$ cat src/rtl/uart_tx_arbiter.sv
// Round-robin scheduler sharing one uart_tx between NUM_REQ byte producers.
// Define UART_TX_ARB_LOCK_EN to hold the grant on one requester until its req_last byte.
module uart_tx_arbiter #(
  parameter int NUM_REQ      = 2,
  parameter int BUSY_TIMEOUT = 8
) (
  input  logic                   clk,
  input  logic                   rst_n,
  input  logic [NUM_REQ-1:0]     req_valid,
  input  logic [8*NUM_REQ-1:0]   req_data,
  input  logic [NUM_REQ-1:0]     req_last,
  output logic [NUM_REQ-1:0]     req_ready,
  output logic                   tx_start,
  output logic [7:0]             tx_data,
  input  logic                   tx_busy,
  output logic [1:0]             grant_id,
  output logic                   active,
  output logic [15:0]            bytes_sent,
  output logic                   err_timeout
);

  typedef enum logic [1:0] {
    IDLE      = 2'd0,
    START     = 2'd1,
    WAIT_BUSY = 2'd2,
    WAIT_DONE = 2'd3
  } state_t;

  state_t             state, state_next;
  logic [1:0]         last_grant;
  logic [7:0]         tmo_cnt;
  logic [NUM_REQ-1:0] elig;
  logic [2:0]         cand;
  logic               win_found;
  logic [1:0]         win_id;
  logic               accept;
  logic               tmo_hit;
  logic               frame_done;
  logic               lock_held;

`ifdef UART_TX_ARB_LOCK_EN
  logic [1:0] lock_id;

  // A byte without req_last pins the grant to its requester; a timeout drop frees it.
  always_ff @(posedge clk) begin
    if (!rst_n) begin
      lock_held <= 1'b0;
      lock_id   <= '0;
    end else if (accept) begin
      lock_held <= !req_last[win_id];
      lock_id   <= win_id;
    end else if (tmo_hit) begin
      lock_held <= 1'b0;
    end
  end

  always_comb begin
    elig = req_valid;
    if (lock_held) elig = req_valid & (NUM_REQ'(1) << lock_id);
  end
`else
  logic unused_last;
  assign unused_last = ^req_last;
  assign lock_held   = 1'b0;

  always_comb begin
    elig = req_valid;
  end
`endif

  // Search upward from the requester after the last grant.
  always_comb begin
    win_found = 1'b0;
    win_id    = '0;
    cand      = '0;
    for (int k = 1; k <= NUM_REQ; k++) begin
      cand = 3'(last_grant) + 3'(k);
      if (cand >= 3'(NUM_REQ)) cand = cand - 3'(NUM_REQ);
      if (!win_found && elig[cand[1:0]]) begin
        win_found = 1'b1;
        win_id    = cand[1:0];
      end
    end
  end

  assign tmo_hit    = (state == WAIT_BUSY) && !tx_busy && (tmo_cnt == 8'(BUSY_TIMEOUT - 1));
  assign frame_done = (state == WAIT_DONE) && !tx_busy;

  always_ff @(posedge clk) begin
    if (!rst_n) state <= IDLE;
    else        state <= state_next;
  end

  always_comb begin
    state_next = state;
    case (state)
      IDLE:      if (accept) state_next = START;
      START:     state_next = WAIT_BUSY;
      WAIT_BUSY: begin
        if (tx_busy)      state_next = WAIT_DONE;
        else if (tmo_hit) state_next = IDLE;
      end
      WAIT_DONE: if (!tx_busy) state_next = IDLE;
      default:   state_next = IDLE;
    endcase
  end

  // A busy transmitter in IDLE belongs to someone else (or a frame cut off by reset).
  always_comb begin
    accept    = rst_n && (state == IDLE) && !tx_busy && win_found;
    req_ready = accept ? (NUM_REQ'(1) << win_id) : '0;
  end

  always_ff @(posedge clk) begin
    if (!rst_n) begin
      tx_start    <= 1'b0;
      tx_data     <= 8'h00;
      grant_id    <= '0;
      last_grant  <= 2'(NUM_REQ - 1);
      active      <= 1'b0;
      bytes_sent  <= 16'h0000;
      err_timeout <= 1'b0;
      tmo_cnt     <= '0;
    end else begin
      tx_start <= (state_next == START);
      if (accept) begin
        tx_data    <= req_data[8*win_id +: 8];
        grant_id   <= win_id;
        last_grant <= win_id;
        active     <= 1'b1;
      end
      if (state == START)
        tmo_cnt <= '0;
      else if ((state == WAIT_BUSY) && !tx_busy)
        tmo_cnt <= tmo_cnt + 8'd1;
      if (tmo_hit) begin
        err_timeout <= 1'b1;
        active      <= 1'b0;
      end
      if (frame_done) begin
        bytes_sent <= bytes_sent + 16'd1;
        active     <= 1'b0;
      end
    end
  end

endmodule

$ cat config.mk
export PLATFORM = asap7
export DESIGN_NAME = uart_tx_arbiter
export DESIGN_NICKNAME = d
export VERILOG_FILES = /design/src/rtl/uart_tx_arbiter.sv
export SDC_FILE = /design/constraint.sdc
export NUM_CORES = 1
export LEC_CHECK = 0
export ABC_AREA = 0
export ABC_CLOCK_PERIOD_IN_PS = 410
export BUFFER_PORTS_ARGS = -buffer_cell BUFx2_ASAP7_75t_R
export CORE_MARGIN = 1
export CORE_UTILIZATION = 37
export CORNER = BC
export CTS_CLUSTER_DIAMETER = 8
export DETAILED_ROUTE_END_ITERATION = 16
export GPL_TIMING_DRIVEN = 0
export SETUP_SLACK_MARGIN = 2.0
export SLEW_MARGIN = 20
export SYNTH_ARGS = -nofsm -noshare
export SYNTH_HDL_FRONTEND = slang
export SYNTH_SLANG_ARGS = --single-unit
$ cat constraint.sdc
# times in ps, capacitances in fF
create_clock -name clk -period 410 [get_ports clk]
set_input_delay 20.5 -clock clk [delete_from_list [all_inputs] [get_ports clk]]
set_output_delay 20.5 -clock clk [all_outputs]
set_load 1 [all_outputs]
Yosys cells after proc, flatten, opt, wreduce, memory -nomap -nowiden

Index checks and enable logic that the tools add are counted.

Bits in registers: 41

Add/subtract/negate cells: 6
Magnitude comparators: 4
Equal/unequal tests: 5
Shifts and indexed selects: 2
Multiplexer cells: 16
Bitwise operators: 1
Reductions and logical operators: 12

Operators by type and width:

| kind                    | count |
|---|---|
| $mux W2                 | 9 |
| $add A16 B1 Y16 const B | 1 |
| $shiftx A16 B6 Y8       | 1 |
| $add A8 B1 Y8 const B   | 1 |
| $eq A8 B3 Y1 const B    | 1 |
| $pmux W2 S4             | 1 |
| $logic_and A1 B1 Y1     | 7 |
| $ge A3 B2 Y1 const B    | 2 |
| $mux W1                 | 6 |
| $eq A2 B1 Y1 const B    | 2 |
| $eq A2 B2 Y1 const B    | 2 |
| $lt A2 B2 Y1 const B    | 2 |
| $sub A2 B2 Y2 const B   | 2 |
| $add A2 B1 Y3 const B   | 1 |
| $add A2 B2 Y3 const B   | 1 |
| $reduce_or A3 Y1        | 1 |
| $logic_not A1 Y1        | 2 |
| $logic_not A2 Y1        | 1 |
| $reduce_or A2 Y1        | 1 |
| $shl A1 B2 Y2 const A   | 1 |
| $not A1 Y1              | 1 |

Logic depth before layout (Yosys ltp)

Gate-level depths: netlist of run 1.

Word-level depth: 13
Mapped depth: 6
Depth with buffers taken out: 5

Worst setup path before layout of run 1

OpenSTA, ideal clock, no wires.

Kind: flip-flop to flip-flop
Start point: reg state[0]
End point: reg bytes_sent[11]
Library setup time: 15.2 ps
Arrival time: 212.0 ps
Required time: 394.8 ps
Path slack: 182.9 ps
Stages on the path, launching flop included: 7
Path buffers: 1
Cells stage by stage: DFFHQNx1 OR5x1 OR5x1 BUFx3 OR4x1 OAI21x1 OA211x2

Longest elaborated chain between the ends: 2

Ends and longest elaborated chain:

| what                   | RTL line | text |
|---|---|---|
| start, declared        | 29       | `state_t state, state_next;` |
| start signal, assigned | 91       | `else state <= state_next;` |
| $eq A2 B2 Y1           | 87       | `assign frame_done = (state == WAIT_DONE) && !tx_busy;` |
| $logic_and A1 B1 Y1    | 87       |  |
| end signal, assigned   | 141      | `bytes_sent <= bytes_sent + 16'd1;` |
| end, declared          | 18       | `output logic [15:0] bytes_sent,` |

No other way between the ends.
A chain may end at the register's enable or synchronous reset.

Worst setup path in the final report of run 1

Ends and elaborated chain as after synthesis.

==> metrics.cfg, run 1 <==
[min_path]
hold_depth=3
hp-start=rst_n
holdPathEnd=state[0]
hold_class=in2reg

[final_layout]
syn2layout_area_growth_pct=23.33
drive_gt1_share_pct=38.52
antenna_cells=0
stdcell_count=345
fin_nets=305

[logic_synthesis]
seq_area_frac_synth_pct=42.04
synthCells=224
synth_nets=247
netlist_area_sq_um=27.75
yosysUniqueCellTypes=24
syn_area_per_cell_sq_um=0.1239
ys_warn_count=1
ys_ff_latch=40

[routing]
wl_per_cell_um=1.458
wirelength_um=503
routed_via_density=5.878
wl_m4_um=41
post-route-drc-count=0
vias=2028
first_pass_iters=2
wl_m3_um=221
drtIter0Drc=44
postRouteAntennaNets=0
wl_m2_um=204

[critical_path]
cp.arrival_ps=267
crit_fanout=9
cp_common_cell=OR5x1
cp-start-kind=flip-flop
path_delay_family=simple AND/OR/NAND/NOR gates
max_stage_delay_ps=53
crit_buf_inv=1
r2r_end=bytes_sent[11]
r2r-start=state[0]
critPathCaptureType=flip-flop
slowest_stage=DFFHQNx1
critical_path_required_ps=442
ff2ff_path_depth=6
crit_chain=OR5x1 > OR5x1 > BUFx3 > OR4x1 > OAI21x1 > OA211x2
critPathKind=reg2reg
r2r_slack_ps=174

[sta]
finClkSkew_ps=3.388
fin_crit_sh_pct=57.46
rsz0062_at_grt=false
worstMarginPinSlew_ps=48.58
tns_ps=0
setup_slack_ps=174.4
max_freq_mhz=4245
final-hold-violation-count=0
drv_slew=0
slew_headroom_pct=84.82
period_needed_ps=235.6
setup_viol=0

[grt]
grt_overflow=0
grt.total_usage_pct=5.539
grt_pass1_wl_um=820
grt_pass1_vias=1960
grt_max_degree=13

[floorplan]
ios=54
dieArea_sq_um=113.6
chipWidth_um=10.66
die_y_um=10.66
core_area_sq_um=71.86
rows=31
start_util_pct=38.61

[clocking]
cts_tree=done
cts_htree_levels=2
clk_path_buf_depth=2
clk_latency_ps=39
cts_buffers=5
cts-resized-gates=0
path_clk_slew_ps=26
cts_hold_buf=0
cts.sinks=40
cts_root_buf=BUFx2
cts_setup_buffers=0

[placement]
hpwl_um=391.5
place_ws_ps=171.1
dp.cells=337
portBuffers=51
gp_congestion=0.5047

[pwr]
ir_drop_mv=1.928
finalPower_mw=0.2903
power_leakage_nw=21.24
powerDensity_nw_per_um2=8482

[status]
outcome=finished clean

[flow_run]
max_cap_viol_count=0

-- metal layers --
metal  part of all wire [%]  up-vias  track usage [%]
M2                       41     1038            12.52
M3                       44       92            10.11
M7                        0        -                0
M5                      7.0        0            2.363
M4                      8.2       42            2.272
M1                        -      856                -
M6                        0        0                0
-- state kept, by name (all words and copies together), names as in the netlist --
signal / cells
active: 1
bytes_sent: 16
err_timeout: 1
grant_id: 2
last_grant: 1
state: 2
tmo_cnt: 8
tx_data: 8
tx_start: 1
-- cell usage in the layout (no fill, tap or decap) --
cell	Yosys	routed
OR2x2	7	7
AND3x1	27	27
NOR2x1	10	10
XNOR2x1	2	2
OR5x1	4	4
XNOR2x2	4	4
BUFx4f	0	1
AND2x4	1	1
AND5x1	2	2
AOI22x1	1	1
OR3x1	10	10
BUFx3	1	1
DFFHQNx1	40	40
OA21x2	9	9
OA211x2	9	9
XOR2x2	2	2
AND4x1	2	2
BUFx2	8	64
BUFx12	0	2
AO21x1	12	12
OR4x1	4	4
AOI211x1	1	1
AND2x2	9	9
OAI21x1	10	10
NAND2x1	11	11
INVx1	38	38
-- cell usage after synthesis --
cell type / number / area [sq um]
AND2x2: 9 / 0.7873
AND2x4: 1 / 0.1458
AND3x1: 27 / 2.362
AND4x1: 2 / 0.2041
AND5x1: 2 / 0.2333
AO21x1: 12 / 1.050
AOI211x1: 1 / 0.1750
AOI22x1: 1 / 0.1458
BUFx2: 8 / 0.5832
BUFx3: 1 / 0.08748
DFFHQNx1: 40 / 11.66
INVx1: 38 / 1.662
NAND2x1: 11 / 0.9623
NOR2x1: 10 / 0.8748
OA211x2: 9 / 1.050
OA21x2: 9 / 0.9185
OAI21x1: 10 / 1.166
OR2x2: 7 / 0.6124
OR3x1: 10 / 0.8748
OR4x1: 4 / 0.4082
OR5x1: 4 / 0.4666
XNOR2x1: 2 / 0.3499
XNOR2x2: 4 / 0.6415
XOR2x2: 2 / 0.3208
-- per-stage QoR --
| stage | instance area [sq um] | hold slack, ps | utilization [%] |
|---|---|---|---|
| global route | 34.22 | 8.217 | 47.62 |
| CTS | 34.22 | 8.695 | 47.62 |
| detailed placement | 33.27 | 46.97 | 46.30 |
| global placement | 33.27 | 47.22 | 46.30 |
| floorplan | 27.75 | 34.39 | - |
| finish | 34.22 | 10.40 | 47.62 |
-- report_power, final --
group	total (mW)	switching (mW)	internal (mW)
Combinational	0.0327	0.0162	0.0165
Clock	0.104	0.0484	0.0553
Sequential	0.154	0.00301	0.151
-- final cells by class --
| type | instances | area [sq um] |
|---|---|---|
| inverter | 38 | 1.662 |
| sequential | 40 | 11.66 |
| timing repair buffer | 51 | 3.718 |
| multi-input combinational | 137 | 13.75 |
| fill | 429 | 37.65 |
| buffer | 9 | 0.6707 |
| tap | 62 | 1.808 |
| clock buffer | 8 | 0.9477 |
-- kinds of logic (layout without fill, tap and decap cells) --
| group | after synthesis | after routing | synth area share (%) |
|---|---|---|---|
| xor gates and xnor gates | 8 | 8 | 4.729 |
| buffers and inverters | 47 | 106 | 8.408 |
| and+or+nand+nor | 87 | 87 | 28.59 |
| DFF | 40 | 40 | 42.04 |
| AOI/OAI and AO/OA | 42 | 42 | 16.24 |
-- tightest hold or removal path: cells and delay by family --
family / cells / cell delay [ps]
buffers and inverters: 1 / 14
AND/OR/NAND/NOR: 2 / 27
-- worst max path at each step --
stage,startpoint,endpoint,slack (ps),cells after the start
detailed placement,state[0],bytes_sent[11],171,6
global route,state[0],bytes_sent[11],167,6
CTS,state[0],bytes_sent[11],173,6
floorplan,state[0],bytes_sent[11],183,6
global placement,state[0],bytes_sent[11],172,6
finish,state[0],bytes_sent[11],174,6
No activity file was read; power rests on OpenSTA's default activity.
==> inputs of run 2 (changes only) <==
--- a/config.mk
+++ b/config.mk
@@ -6,7 +6,7 @@
 export NUM_CORES = 1
 export LEC_CHECK = 0
 export ABC_AREA = 0
-export ABC_CLOCK_PERIOD_IN_PS = 410
+export ABC_CLOCK_PERIOD_IN_PS = 200
 export BUFFER_PORTS_ARGS = -buffer_cell BUFx2_ASAP7_75t_R
 export CORE_MARGIN = 1
 export CORE_UTILIZATION = 37
==> constraint.sdc (replaced) <==
# times in ps, capacitances in fF
create_clock -name clk -period 200 [get_ports clk]
set_input_delay 10 -clock clk [delete_from_list [all_inputs] [get_ports clk]]
set_output_delay 10 -clock clk [all_outputs]
set_load 1 [all_outputs]
==> run 2 against run 1 <==
- the flow now finishes with violations (setup timing)
- routed wire length rose by 1.6%
- sequential cell count did not move
- fmax is 14% higher
- setup slack got worse by 180 ps
- combinational power rose to 2.5 times the previous value
- die area unchanged
- largest cell class unchanged
==> metrics.cfg, run 2 (same netlist as run 1, synthesis figures left out) <==
[status]
outcome=finished with violations
violations=setup timing

[critical_path]
crit_chain=OR5x1 > OR5x1 > BUFx6f > BUFx3 > OR3x1 > NAND2x1 > AND3x1
critPathKind=reg2reg
max_stage_delay_ps=47  ; -5 ps
path_delay_family=simple AND/OR/NAND/NOR gates
crit_buf_inv=2  ; +1
cp_common_cell=OR5x1
cp.arrival_ps=238  ; -29 ps
crit_fanout=6  ; -3
cp-start-kind=flip-flop
slowest_stage=DFFHQNx2
critPathCaptureType=flip-flop
critical_path_required_ps=232  ; -209 ps

[final_layout]
final_common_cell=BUFx2
fin_nets=323  ; +5.9%
antenna_cells=0  ; unchanged
syn2layout_area_growth_pct=30.32
mostFrequentLayoutCells=BUFx2, DFFHQNx1, INVx1, AND3x1, BUFx3
nFillCells=438  ; +2.1%
stdcell_count=363  ; +5.2%
largest_reg_flops=16  ; unchanged
reg_top3=bytes_sent x16, tmo_cnt x8, tx_data x8
fin_util_pct=50.31  ; +2.7 points
regMostFlops=bytes_sent
stdcell_area_sq_um=36.16  ; +5.7%
drive_gt1_share_pct=44.19  ; +5.7 points

[clocking]
cts_root_buf=BUFx2
clk_path_buf_depth=2  ; unchanged
clk_latency_ps=39  ; about the same
cts_htree_levels=2  ; unchanged
cts_buffers=5  ; unchanged
cts.sinks=40  ; unchanged
cts_tree=done
path_clk_slew_ps=26  ; about the same

[sta]
finClkSkew_ps=3.380  ; -0.008410 ps
setup_viol=4  ; +4
fin_crit_sh_pct=102.9  ; +45 points
slew_headroom_pct=84.31  ; -0.51 points
period_needed_ps=205.8  ; -29.76 ps
whs_ps=3.842  ; -6.563 ps
drv_slew=0  ; unchanged
final-hold-violation-count=0  ; unchanged
setup_slack_ps=-5.803  ; -180.2 ps
rsz0062_at_grt=true
worstMarginPinSlew_ps=50.21  ; +1.631 ps
max_freq_mhz=4859  ; +14%

[floorplan]
start_util_pct=38.61  ; unchanged
die_y_um=10.66  ; unchanged
chipWidth_um=10.66  ; unchanged
rows=31  ; unchanged
dieArea_sq_um=113.6  ; unchanged
ios=54  ; unchanged
core_area_sq_um=71.86  ; unchanged

[grt]
grt_pass1_vias=2003  ; +2.2%
grt.total_usage_pct=5.647  ; +0.11 points
grt_pass1_wl_um=833  ; +1.6%
grt_max_degree=13  ; unchanged
grt_overflow=0  ; unchanged

[routing]
wirelength_um=511  ; +1.6%
routed_via_density=5.780  ; -1.7%
vias=2098  ; +3.5%
postRouteAntennaNets=0  ; unchanged
post-route-drc-count=0  ; unchanged
wl_per_cell_um=1.408  ; -3.4%
first_pass_iters=4  ; +2
drtIter0Drc=79  ; +80%

[pwr]
power_leakage_nw=24.09  ; +13%
ir_drop_mv=4.089  ; +110%
swShare_pct=24.89  ; +1.6 points
seq_power_share_pct=54.8  ; +1.8 points
internal_power_mw=0.4309  ; +94%
comb_power_share_pct=14.4  ; +3.1 points
p_sw_mw=0.1428  ; +110%
powerDensity_nw_per_um2=15870  ; +87%
clockPowerShare_pct=30.8  ; -4.9 points

[flow_run]
max_cap_viol_count=0  ; unchanged

[placement]
dpl_cell_area_sq_um=33.27  ; unchanged
place_ws_ps=-34.78  ; -205.9 ps
gp_congestion=0.5307  ; +5.2%
hpwl_um=384.5  ; -1.8%
portBuffers=51  ; unchanged
dp.cells=337  ; unchanged

[min_path]
hold_class=in2reg

run 2: layer usage:
metal  wire length, um  track usage [%]
M5                  36            3.001
M6                   0                0
M2                 211            12.62
M7                   0                0
M4                  38            2.019
M3                 225            10.22
run 2: worst reg2reg max path, stage by stage, from the launching register on:
cell and delay [ps]:
DFFHQNx2 47, OR5x1 36, OR5x1 36, BUFx6f 16
BUFx3 15, OR3x1 22, NAND2x1 9, AND3x1 18
run 2: per-stage QoR:
stage	setup TNS, ps	power, mW
global route	-54.26	0.5904
floorplan	-113.0	0.3745
finish	-16.82	0.5737
global placement	-181.8	0.3952
detailed placement	-186.2	0.3952
CTS	-45.13	0.5683
run 2: final cells by class:
type	count	area [sq um]	share of cell area (%)
plain buffers	9	0.8019	2.218
clock buffers	7	0.6707	1.855
clock inverters	1	0.07290	0.2016
inverters	38	1.691	4.677
multi-input cells	137	14.03	38.79
flip-flops and latches	40	11.69	32.34
well taps	62	1.808	5.000
repair buffers	69	5.395	14.92
run 2: path summary, 6_finish.rpt:
path                   from        endpoint  cells after the start  slack (ps)
max                state[0]   bytes_sent[9]                      7          -6
min                   rst_n      tmo_cnt[0]                      3           4
max reg2reg        state[0]   bytes_sent[9]                      7          -6
min reg2reg  bytes_sent[13]  bytes_sent[14]                      2          47
run 2: power groups by stage:
| stage | Combinational [mW] | Clock, mW | Sequential [mW] |
|---|---|---|---|
| after floorplan | 0.0475 | 0 | 0.327 |
| after global placement | 0.0675 | 0 | 0.328 |
| after detailed placement | 0.0674 | 0 | 0.328 |
| after CTS | 0.0737 | 0.180 | 0.315 |
| after global routing | 0.0863 | 0.189 | 0.315 |
| final | 0.0825 | 0.177 | 0.314 |
run 2: timing repair:
| item | 4_1_cts | 5_1_grt |
|---|---|---|
| setup buffers | 8 | 8 |
| hold buffers | 2 | 0 |
| resized for setup | 7 | 8 |
| hold endpoints to repair | 1 | 0 |
| setup endpoints to repair | 10 | 12 |
| pin swaps | 6 | 6 |
==> inputs of run 3 (changes only) <==
--- a/config.mk
+++ b/config.mk
@@ -13,7 +13,7 @@
 export CORNER = BC
 export CTS_CLUSTER_DIAMETER = 8
 export DETAILED_ROUTE_END_ITERATION = 16
-export GPL_TIMING_DRIVEN = 0
+export GPL_TIMING_DRIVEN = 1
 export SETUP_SLACK_MARGIN = 2.0
 export SLEW_MARGIN = 20
 export SYNTH_ARGS = -nofsm -noshare
==> run 3 against run 2 <==
- the flow now finishes without violations
- global-route usage rose by 0.11 points
- sequential power about the same
- core utilization down 1.4 points
- total power fell by 5.6%
- routed wire length stayed put
- non-clock buffer count decreased by 6
- via count hardly changed
- clock-buffer cell count increased by 1
- fmax rose by 5.1%
- combinational power shrank 12%
- sequential cell count unchanged
- setup slack gained 10 ps
- largest cell class unchanged
- highest routed layer unchanged
==> metrics.cfg, run 3 (same netlist as run 1, synthesis figures left out) <==
[critical_path]
cp-endpoint=bytes_sent[9]
cp-start-kind=flip-flop
path_delay_family=simple AND/OR/NAND/NOR gates
r2r-start=bytes_sent[0]
critPathCaptureType=flip-flop
crit_chain=OR5x1 > OR5x1 > BUFx3 > OR3x1 > NAND2x1 > AND3x1
max_stage_delay_ps=44  ; -4 ps
cp.arrival_ps=228  ; -11 ps
slowest_stage=OR5x1
critical_path_depth=6  ; -1
r2r_end=bytes_sent[9]
crit_fanout=5  ; -1
crit_buf_inv=1  ; -1
critical_path_required_ps=232  ; about the same
critPathKind=reg2reg
r2r_slack_ps=4  ; +10 ps
ff2ff_path_depth=6  ; -1
setup.worst_path.start=bytes_sent[0]
cp_common_cell=OR5x1

[flow_run]
max_cap_viol_count=0  ; unchanged

[clocking]
path_clk_slew_ps=25  ; about the same
cts.sinks=40  ; unchanged
cts_root_buf=BUFx2
clk_path_buf_depth=2  ; unchanged
cts_hold_buf=0  ; -2
cts_tree=done
clk_latency_ps=39  ; about the same
cts_buffers=5  ; unchanged
cts_htree_levels=2  ; unchanged

[floorplan]
chipWidth_um=10.66  ; unchanged
rows=31  ; unchanged
ios=54  ; unchanged
core_area_sq_um=71.86  ; unchanged
dieArea_sq_um=113.6  ; unchanged
die_y_um=10.66  ; unchanged
start_util_pct=38.61  ; unchanged

[routing]
drtIter0Drc=52  ; -34%
first_pass_iters=2  ; -2
wirelength_um=511  ; unchanged
wl_per_cell_um=1.431  ; +1.7%
vias=2096  ; -0.095%
routed_via_density=5.871  ; +1.6%
postRouteAntennaNets=0  ; unchanged
post-route-drc-count=0  ; unchanged

[final_layout]
reg_top3=bytes_sent x16, tmo_cnt x8, tx_data x8
stdcell_count=357  ; -1.7%
fin_nets=317  ; -1.9%
syn2layout_area_growth_pct=26.69
final_common_cell=BUFx2
drive_gt1_share_pct=41.69  ; -2.5 points
mostFrequentLayoutCells=BUFx2, DFFHQNx1, INVx1, AND3x1, BUFx3
antenna_cells=0  ; unchanged
largest_reg_flops=16  ; unchanged
regMostFlops=bytes_sent

[pwr]
power_leakage_nw=23.07  ; -4.2%
swShare_pct=25.12  ; +0.23 points
internal_power_mw=0.4055  ; -5.9%
powerDensity_nw_per_um2=15410  ; -2.9%
ir_drop_mv=4.123  ; +0.84%
p_sw_mw=0.1360  ; -4.8%
seq_power_share_pct=58.0  ; +3.2 points
comb_power_share_pct=13.4  ; -1.0 points
clockPowerShare_pct=28.6  ; -2.2 points
finalPower_mw=0.5416  ; -5.6%

[placement]
place_ws_ps=-6.579  ; +28.20 ps
portBuffers=51  ; unchanged
hpwl_um=388.9  ; +1.1%
dp.cells=345  ; +2.4%
gp_congestion=0.5217  ; -1.7%

[sta]
drv_slew=0  ; unchanged
period_needed_ps=195.8  ; -10.03 ps
worstMarginPinSlew_ps=72.96  ; +22.75 ps
rsz0062_at_grt=true
slew_headroom_pct=77.20  ; -7.1 points
final-hold-violation-count=0  ; unchanged
setup_slack_ps=4.230  ; +10.03 ps
setup_viol=0  ; -4
fin_crit_sh_pct=97.89  ; -5.0 points
finClkSkew_ps=3.091  ; -0.2893 ps
whs_ps=7.904  ; +4.062 ps
max_freq_mhz=5108  ; +5.1%
tns_ps=0  ; +16.82 ps

[grt]
grt_overflow=0  ; unchanged
grt_pass1_wl_um=843  ; +1.2%
grt_pass1_vias=1981  ; -1.1%
grt_max_degree=33  ; +20
grt.total_usage_pct=5.757  ; +0.11 points

[status]
outcome=finished clean

[min_path]
hold_class=in2reg

==> run 3: cell count changes in the layout (fill, tap and decap cells not counted), sizes merged <==
cell / change
BUF: -5
INV: -1
==> run 3: worst register-to-register path, delay by kind of cell (launching register included) <==
family                 cells  stage delay (ps)
and+or+nand+nor            5              130
DFF                        1               40
buffers and inverters      1               19
==> run 3: cell type report <==
class,count,area (sq um)
clock buffer,8,0.6269
fill,411,36.71
inverter,38,1.662
multi-input combinational,137,13.76
sequential,40,11.68
tap,62,1.808
timing repair buffer,72,5.613
==> run 3: what timing repair did <==
action                                  4_1_cts  5_1_grt
pin swaps                                     3        2
endpoints found under the setup margin        4        6
setup buffers                                 4        0
gates resized for setup                       1        1
==> run 3: worst min-delay path by stage <==
| stage | start | to | slack, ps | depth (start not counted) |
|---|---|---|---|---|
| floorplan | rst_n | state[0] | 24 | 2 |
| global placement | tmo_cnt[1] | tmo_cnt[1] | 47 | 2 |
| detailed placement | tmo_cnt[1] | tmo_cnt[1] | 47 | 2 |
| CTS | req_data[4] | tx_data[4] | 7 | 4 |
| global route | req_data[4] | tx_data[4] | 5 | 4 |
| finish | req_data[4] | tx_data[4] | 8 | 4 |
==> run 3: per-stage QoR <==
| step | util [%] | instance area, sq um |
|---|---|---|
| 6_report | 48.91 | 35.15 |
| 3_3_place_gp | 47.51 | 34.15 |
| 2_1_floorplan | - | 27.75 |
| 4_1_cts | 48.89 | 35.14 |
| 3_5_place_dp | 47.51 | 34.15 |
| 5_1_grt | 48.91 | 35.15 |
==> run 3: power by group through the flow <==
stage                     combinational [mW]  sequential [mW]  clock [mW]
after floorplan                       0.0475            0.327           0
after global placement                0.0703            0.327           0
after detailed placement              0.0706            0.327           0
after CTS                             0.0732            0.314       0.158
after global routing                  0.0767            0.315       0.168
final                                 0.0725            0.314       0.155
==> run 3: per-layer routing <==
layer	vias up	wire length, um	GRT usage, %
M4	42	44	2.885
M5	0	34	2.363
M3	105	229	10.22
M1	880	-	-
M7	-	0	0
M2	1069	202	12.97
M6	0	0	0
